--- config.mk ---
export PLATFORM = asap7
export DESIGN_NAME = mem_port_arbiter
export DESIGN_NICKNAME = d
export VERILOG_FILES = /design/src/rtl/mem_pkg.sv /design/src/rtl/mem_rsp_slot.sv /design/src/rtl/mem_port_arbiter.sv
export SDC_FILE = /design/constraint.sdc
export NUM_CORES = 1
export LEC_CHECK = 0
export ABC_AREA = 1
export BUFFER_PORTS_ARGS = -buffer_cell BUFx2_ASAP7_75t_R
export CORE_MARGIN = 1
export CORE_UTILIZATION = 53
export CORNER = TC
export CTS_BUF_LIST = BUFx2_ASAP7_75t_R BUFx4_ASAP7_75t_R BUFx8_ASAP7_75t_R
export CTS_CLUSTER_DIAMETER = 5
export DETAILED_ROUTE_END_ITERATION = 8
export MAX_ROUTING_LAYER = M5
export PLACE_DENSITY = 0.95
export SLEW_MARGIN = 20
export SYNTH_ARGS = -nofsm -noshare
export SYNTH_HDL_FRONTEND = slang
export SYNTH_SLANG_ARGS = --single-unit
--- constraint.sdc ---
# times in ps, capacitances in fF
create_clock -name clk -period 800 [get_ports clk]
set_clock_uncertainty 10 [all_clocks]
set_input_delay 160 -clock clk [delete_from_list [all_inputs] [get_ports clk]]
set_output_delay 160 -clock clk [all_outputs]
set_load 2 [all_outputs]
--- src/rtl/mem_pkg.sv ---
// Shared types and helpers for the IF / load-store memory port arbiter.
package mem_pkg;

    typedef enum logic {
        REQ_IF = 1'b0,
        REQ_D  = 1'b1
    } req_id_e;

    localparam logic [31:0] NOP_WORD          = 32'h00000013;
    localparam int          MEM_BYTES_DEFAULT = 1024;

    typedef struct packed {
        logic        valid;
        logic [31:0] data;
        logic        err;
    } rsp_t;

    // A store of zero would silently be dropped by the memory, so it is refused up front.
    function automatic logic req_bad(
        input logic [31:0] addr,
        input logic        we,
        input logic [31:0] wdata,
        input logic [31:0] mem_bytes
    );
        return (addr[1:0] != 2'b00) || (addr >= mem_bytes) || (we && (wdata == 32'd0));
    endfunction

endpackage

--- src/rtl/mem_rsp_slot.sv ---
// One requester's response register: loads on accept, holds until the consumer drains it.
module mem_rsp_slot
    import mem_pkg::*;
(
    input  logic        clk,
    input  logic        reset,
    input  logic        load,
    input  logic [31:0] load_data,
    input  logic        load_err,
    input  logic        rsp_ready,
    output rsp_t        rsp,
    output logic        free
);

    rsp_t rsp_reg;

    always_ff @(posedge clk or posedge reset) begin
        if (reset) begin
            rsp_reg <= '0;
        end else if (load) begin
            rsp_reg.valid <= 1'b1;
            rsp_reg.data  <= load_data;
            rsp_reg.err   <= load_err;
        end else if (rsp_ready) begin
            rsp_reg.valid <= 1'b0;
        end
    end

    assign rsp  = rsp_reg;
    // A draining slot may be refilled in the same cycle, so back-to-back accepts see no bubble.
    assign free = !rsp_reg.valid || rsp_ready;

endmodule

--- src/rtl/mem_port_arbiter.sv ---
// Arbitrates the single-ported main memory between instruction fetch and load/store,
// with a round-robin tie-break and a bound on fetch starvation.
module mem_port_arbiter
    import mem_pkg::*;
#(
    parameter int MEM_BYTES    = MEM_BYTES_DEFAULT,
    parameter int STARVE_LIMIT = 4,
    parameter int RESET_PRIO_D = 1
) (
    input  logic        clk,
    input  logic        reset,
    input  logic        if_req_valid,
    output logic        if_req_ready,
    input  logic [31:0] if_req_addr,
    output logic        if_rsp_valid,
    input  logic        if_rsp_ready,
    output logic [31:0] if_rsp_data,
    output logic        if_rsp_err,
    input  logic        d_req_valid,
    output logic        d_req_ready,
    input  logic        d_req_we,
    input  logic [31:0] d_req_addr,
    input  logic [31:0] d_req_wdata,
    output logic        d_rsp_valid,
    input  logic        d_rsp_ready,
    output logic [31:0] d_rsp_data,
    output logic        d_rsp_err,
    output logic        mem_en,
    output logic [31:0] mem_addr,
    output logic [31:0] mem_data_in,
    input  logic [31:0] mem_data_out
);

    localparam logic [31:0] MEM_LIMIT  = 32'(MEM_BYTES);
    localparam logic [3:0]  STARVE_LIM = 4'(STARVE_LIMIT);
    localparam req_id_e     PRIO_INIT  = (RESET_PRIO_D != 0) ? REQ_D : REQ_IF;

    rsp_t        if_rsp;
    rsp_t        d_rsp;
    logic        if_free;
    logic        d_free;
    logic        if_elig;
    logic        d_elig;
    logic        contested;
    logic        grant_if;
    logic        grant_d;
    logic [31:0] sel_addr;
    logic        sel_we;
    logic [31:0] sel_wdata;
    logic        acc_any;
    logic        acc_bad;
    logic        acc_good;
    logic [31:0] load_data;

    logic [3:0]  starve_cnt_reg;
    logic [3:0]  starve_cnt_next;
    req_id_e     prio_reg;
    req_id_e     prio_next;

    // Nothing is granted while reset is held so the memory stays idle.
    assign if_elig   = if_req_valid && if_free && !reset;
    assign d_elig    = d_req_valid  && d_free  && !reset;
    assign contested = if_elig && d_elig;

    always_comb begin
        grant_if = 1'b0;
        grant_d  = 1'b0;
        if (contested) begin
            if (starve_cnt_reg >= STARVE_LIM) begin
                grant_if = 1'b1;
            end else if (prio_reg == REQ_D) begin
                grant_d = 1'b1;
            end else begin
                grant_if = 1'b1;
            end
        end else begin
            grant_if = if_elig;
            grant_d  = d_elig;
        end
    end

    assign if_req_ready = grant_if;
    assign d_req_ready  = grant_d;

    assign sel_addr  = grant_d ? d_req_addr : if_req_addr;
    assign sel_we    = grant_d && d_req_we;
    assign sel_wdata = grant_d ? d_req_wdata : 32'd0;
    assign acc_any   = grant_if || grant_d;
    assign acc_bad   = acc_any && req_bad(sel_addr, sel_we, sel_wdata, MEM_LIMIT);
    assign acc_good  = acc_any && !acc_bad;

    assign mem_en      = acc_good;
    assign mem_addr    = acc_good ? sel_addr : 32'd0;
    assign mem_data_in = (acc_good && sel_we) ? sel_wdata : 32'd0;
    assign load_data   = (acc_good && !sel_we) ? mem_data_out : 32'd0;

    always_comb begin
        starve_cnt_next = starve_cnt_reg;
        prio_next       = prio_reg;
        if (grant_if) begin
            starve_cnt_next = 4'd0;
        end else if (if_elig && grant_d && (starve_cnt_reg != 4'hF)) begin
            starve_cnt_next = starve_cnt_reg + 4'd1;
        end
        if (contested) begin
            prio_next = grant_d ? REQ_IF : REQ_D;
        end
    end

    always_ff @(posedge clk or posedge reset) begin
        if (reset) begin
            starve_cnt_reg <= 4'd0;
            prio_reg       <= PRIO_INIT;
        end else begin
            starve_cnt_reg <= starve_cnt_next;
            prio_reg       <= prio_next;
        end
    end

    mem_rsp_slot u_if_slot (
        .clk       (clk),
        .reset     (reset),
        .load      (grant_if),
        .load_data (load_data),
        .load_err  (acc_bad),
        .rsp_ready (if_rsp_ready),
        .rsp       (if_rsp),
        .free      (if_free)
    );

    mem_rsp_slot u_d_slot (
        .clk       (clk),
        .reset     (reset),
        .load      (grant_d),
        .load_data (load_data),
        .load_err  (acc_bad),
        .rsp_ready (d_rsp_ready),
        .rsp       (d_rsp),
        .free      (d_free)
    );

    assign if_rsp_valid = if_rsp.valid;
    assign if_rsp_data  = if_rsp.data;
    assign if_rsp_err   = if_rsp.err;
    assign d_rsp_valid  = d_rsp.valid;
    assign d_rsp_data   = d_rsp.data;
    assign d_rsp_err    = d_rsp.err;

endmodule

# --- After elaboration in Yosys (flattened, before gate mapping) ---
# Index checks and enable logic that the tools add are counted.
totals:
  regBits: 73
  word_cells: 58
  input_bits: 135
classes:
  n_mux: 18
  add_sub_neg: 1
  n_eq_ne: 1
  n_reduce_logical: 28
  magnitude_cmp: 2
ops:
  columns: ["operator", "count"]
  rows:
  - ["$mux 32", 5]
  - ["$ge 32x11->1 const B", 1]
  - ["$logic_not 32->1", 1]
  - ["$logic_and 1x1->1", 13]
  - ["$mux 1", 11]
  - ["$mux 4", 2]
  - ["$reduce_bool 2->1", 4]
  - ["$logic_not 1->1", 5]
  - ["$logic_or 1x1->1", 5]
  - ["$add 4x1->4 const B", 1]
  - ["$ge 4x3->1 const B", 1]
  - ["$ne 4x4->1 const B", 1]

# --- Logic depth before layout (Yosys ltp) ---
logic_depth:
  ltp_word: 15
  depth_mapped: 12
  mapped_depth_nobuf: 10

# --- By module ---
# From an unflattened synthesis, not the netlist that was laid out.
unflattened:
  hier_cells: 574
  area_unflattened_um2: 78.338
modules_own_cells:
  columns: ["mod", "seq_area_each_um2", "area_each_um2", "instances", "cells_per_inst"]
  rows:
  - ["mem_rsp_slot", 12.889, 23.080, 2, 147]
  - ["mem_port_arbiter", 1.895, 32.178, 1, 280]

# --- Worst setup path after synthesis ---
# No wires, ideal clock.
synth_timing:
  path_kind: "input to output"
  start: "input if_rsp_ready"
  end: "output mem_data_in[14]"
  t_arrival_ps: 383.0
  setup_slack_ps: 247.0
  cell_stages: 10
  path_buffers: 2
  cell_sequence: "OR2x2 -> NAND2x2 -> OAI21x1 -> NOR3x1 -> NAND2x1 -> AOI21x1 -> BUFx6f -> NAND2x2 -> BUFx12f -> NOR2x2"
synth_via:
  elab_chain_cells: 14
synth_rtl:
  columns: ["item", "line", "rtl"]
  rows:
  - ["start: declaration", "mem_port_arbiter.sv:16", "input logic if_rsp_ready,"]
  - ["$logic_or 1x1->1 *", "mem_rsp_slot.sv:31", "assign free = !rsp_reg.valid || rsp_ready;"]
  - ["$logic_and 1x1->1 * (2 in series)", "mem_port_arbiter.sv:61", "assign if_elig = if_req_valid && if_free && !reset;"]
  - ["$logic_and 1x1->1", "mem_port_arbiter.sv:63", "assign contested = if_elig && d_elig;"]
  - ["$mux 1", "mem_port_arbiter.sv:68", "if (contested) begin"]
  - ["$mux 32, on equally long branches", "mem_port_arbiter.sv:85, mem_port_arbiter.sv:87", null]
  - ["$ge 32x11->1 (tied with other cells)", "mem_pkg.sv:25", "return (addr[1:0] != 2'b00) || (addr >= mem_bytes) || (we && (wdata == 32'd0));"]
  - ["$logic_or 1x1->1 or $logic_and 1x1->1 (tied branches)", "mem_pkg.sv:25", null]
  - ["$logic_or 1x1->1", "mem_pkg.sv:25", null]
  - ["$logic_and 1x1->1", "mem_port_arbiter.sv:89", "assign acc_bad = acc_any && req_bad(sel_addr, sel_we, sel_wdata, MEM_LIMIT);"]
  - ["$logic_not 1->1", "mem_port_arbiter.sv:90", "assign acc_good = acc_any && !acc_bad;"]
  - ["$logic_and 1x1->1", "mem_port_arbiter.sv:90", null]
  - ["$logic_and 1x1->1", "mem_port_arbiter.sv:94", "assign mem_data_in = (acc_good && sel_we) ? sel_wdata : 32'd0;"]
  - ["$mux 32 *", "mem_port_arbiter.sv:94", null]
  - ["end: declaration", "mem_port_arbiter.sv:30", "output logic [31:0] mem_data_in,"]
# Mark *: on every way between the ends. The rest lies on a longest branch, timed or not.

# --- Final worst setup path ---
layout_timing:
  start: "input reset"
  end: "output mem_addr[8]"
layout_via:
  elab_chain_cells: 12
layout_rtl:
  columns: ["item", "line", "rtl"]
  rows:
  - ["start: declaration", "mem_port_arbiter.sv:11", "input logic reset,"]
  - ["$logic_not 1->1 (no line) *", null, null]
  - ["$logic_and 1x1->1, on equally long branches", "mem_port_arbiter.sv:61, mem_port_arbiter.sv:62", null]
  - ["$logic_and 1x1->1", "mem_port_arbiter.sv:63", null]
  - ["$mux 1", "mem_port_arbiter.sv:68", null]
  - ["$mux 32, on equally long branches", "mem_port_arbiter.sv:85, mem_port_arbiter.sv:87", null]
  - ["$ge 32x11->1 (tied with other cells)", "mem_pkg.sv:25", null]
  - ["$logic_or 1x1->1 or $logic_and 1x1->1 (tied branches)", "mem_pkg.sv:25", null]
  - ["$logic_or 1x1->1", "mem_pkg.sv:25", null]
  - ["$logic_and 1x1->1", "mem_port_arbiter.sv:89", null]
  - ["$logic_not 1->1", "mem_port_arbiter.sv:90", null]
  - ["$logic_and 1x1->1", "mem_port_arbiter.sv:90", null]
  - ["$mux 32 *", "mem_port_arbiter.sv:93", "assign mem_addr = acc_good ? sel_addr : 32'd0;"]
  - ["end: declaration", "mem_port_arbiter.sv:29", "output logic [31:0] mem_addr,"]
# Marks and branches as above.

==> metrics.csv <==
stage;metric;value;unit
floorplan;Die Ht;13.4;um
sta;Total Negative Setup Slacks;0;ps
setup_path;WP data required;630;ps
pwr;Pwr Density;3800;nW/um^2
routing;routed wl M3;768;um
clock_tree;CTS tree;done;
clock_tree;CTS H-tree lvls;3;
global_route;number of global-route vias before repair;5552;
routing;DRT Wirelength;1.64;mm
synth;syn avg cell area;0.130;sq um
routing;ANT nets after route;0;
clock_tree;TritonCTS Buffers;9;
routing;TritonRoute pass-1 iters;4;
synth;Yosys Warn Count;1;
clock_tree;Hold Buf Count CTS;0;
placed_design;IO buf count;245;
placed_design;post-DP HPWL;1.33;mm
finish;layout cell share with drive strength beyond 1;39.9;%
routing;# DRC;0;
floorplan;Starting Density;53.6;%
status;status;finished clean;
synth;area of the mapped netlist;69.2;sq um
finish;nets@finish;972;
floorplan;Die ar.;180;sq um
sta;Slew headroom;32.1;%
sta;Max Freq;1.40;GHz
synth;Netlist cell types;25;
clock_tree;CTS Buffer Depth;2;
routing;Vias;5436;
routing;WL per Instance;1.78;um
finish;diodes inserted;0;
global_route;Overall Global Routing Usage;14.8;%
setup_path;CP endpoint kind;output pin;
routing;WL M2;547;um
run;MaxCap Viol Count;0;
pwr;Clk pwr share;20.6;%
finish;Synth-to-Final Area Change;31.8;%
sta;max-slew violation count;0;
sta;Tmin final;716;ps
floorplan;die width;13.4;um
finish;Final Cell Area;91.3;sq um
global_route;grt total ovfl;0;
synth;Yosys top cell by area;DFFASRHQNx1;
clock_tree;post-CTS sizing;0;
setup_path;CP Class;input port to output pin;
pwr;Psw;124;uW
synth;ys async rst share;100;%
clock_tree;Clock Pin Slew Worst Setup and Hold Paths;22;ps
floorplan;row count;42;
synth;Synth Register Bits;73;
sta;RSZ-0062 raised after global routing;no;
pwr;switch share;35.7;%
clock_tree;clock tree sinks;73;
synth;Seq/Total Area, Yosys;40.0;%
routing;vias per cell;5.87;
global_route;pin count of the biggest net entering global routing;60;
sta;Final Hold Fails;0;
global_route;first-pass GRT wire length;2.60;mm
clock_tree;setup bufs post-CTS;0;
synth;cells after synthesis;533;
floorplan;Ports;270;
routing;DRT iter0 DRCs;98;
setup_path;Crit Path Max Fanout;59;
synth;top post-synthesis cells by area;DFFASRHQNx1 (40%), AOI21x1 (11%), NOR2x1 (10%), NAND3x1 (7.6%), AND2x2 (6.4%);
clock_tree;clock root cell;BUFx4;
routing;M4 wire len;238;um
synth;Synth Flop Type;DFFASRHQNx1;
floorplan;Core Region;129;sq um
pwr;Int Pwr;223;uW
placed_design;dpl cell area;89.6;sq um
finish;most frequent cells in the layout;BUFx2 (247), INVx1 (88), NOR2x1 (79);
pwr;combinational share of power;39.6;%
placed_design;gp weighted congestion;0.677;
clock_tree;Clock Latency Late Sink;63;ps
hold_path;Min-Delay Path Class;register to register;
sta;Setup-failing EPs final;0;
setup_path;Critical Path AT;546;ps
pwr;leak pwr;62.0;nW
pwr;Flop pwr share;39.8;%
finish;most common cell after layout, fill and taps aside;BUFx2;
pwr;Peak VDD IR;1.97;mV
synth;share of Yosys cell area claimed by the top area cell type;40.0;%
sta;Slew @ Worst Pin;217;ps
sta;period utilisation layout;89.5;%
setup_path;Setup crit start kind;input port;
[final timing paths]
path / startpoint / endpoint / slack [ps] / cells after the start
max: reset / mem_addr[8] / 84 / 10
min reg2reg: starve_cnt_reg[3] / starve_cnt_reg[3] / 50 / 1
min in group asynchronous: reset / u_if_slot.rsp[0] / 121 / 2
min: starve_cnt_reg[3] / starve_cnt_reg[3] / 50 / 1
max in group asynchronous: reset / u_if_slot.rsp[21] / 531 / 3
max reg2reg: u_if_slot.rsp[33] / u_d_slot.rsp[3] / 320 / 9
[metrics by stage]
stage               total power, mW  hold WS [ps]  setup WS, ps  util [%]  std cells
global placement              0.276          48.9           109      69.3        910
global route                  0.360          52.6          75.8      70.6        926
CTS                           0.348          50.4           102      70.6        926
finish                        0.347          50.1          83.8      70.6        926
floorplan                     0.232          46.2           247         -        628
detailed placement            0.278          50.0           102      69.3        910
[kinds of logic (layout without fill, tap and decap cells)]
group                  count (synthesis)  in the layout  synth area share, %
DFF                                   73             73                 40.0
other                                  2             97                0.126
and+or+nand+nor                      235            235                 34.4
AOI/OAI and AO/OA                     80             80                 13.0
buffers and inverters                143            357                 12.5
[synthesized netlist by cell type (5+ instances only)]
| cell type | n |
|---|---|
| BUFx2 | 41 |
| NOR2x1 | 79 |
| AOI21x1 | 66 |
| NAND2x1 | 28 |
| AND2x2 | 51 |
| BUFx3 | 5 |
| AO21x1 | 10 |
| AND3x1 | 23 |
| INVx1 | 89 |
| NOR2x2 | 10 |
| DFFASRHQNx1 | 73 |
| NAND3x1 | 33 |
[metal layers]
layer  GRT usage [%]  up-vias  share of wire [%]
M6                 -        0                  0
M3              22.8      464                 47
M7                 -        -                  0
M2              22.7     2745                 33
M5              3.92        0                5.4
M4              6.41      114                 14
M1                 -     2113                  -
[cell type report]
cell class | count | area [sq um]
Clock buffer | 14 | 1.59
Clock inverter | 2 | 0.131
Fill cell | 683 | 37.9
Inverter | 91 | 4.02
Multi-Input combinational cell | 315 | 32.8
Sequential cell | 73 | 27.7
Tap cell | 84 | 2.45
Tie cell | 97 | 4.24
Timing Repair Buffer | 250 | 18.4
[power groups by stage]
stage / combinational (mW) / sequential (mW) / clock, mW
after floorplan: 0.0936 / 0.139 / 0
after global placement: 0.136 / 0.140 / 0
after detailed placement: 0.138 / 0.140 / 0
after CTS: 0.138 / 0.138 / 0.0723
after global routing: 0.145 / 0.139 / 0.0755
final: 0.137 / 0.138 / 0.0714
[critical path: stages]
cell	delay [ps]
BUFx2	21
NOR2x1	19
NAND2x2	15
OAI21x1	83
NOR3x1	47
NAND2x1	31
AOI21x1	22
BUFx6f	38
AND2x2	48
BUFx2	22
No activity file was read; power rests on OpenSTA's default activity.
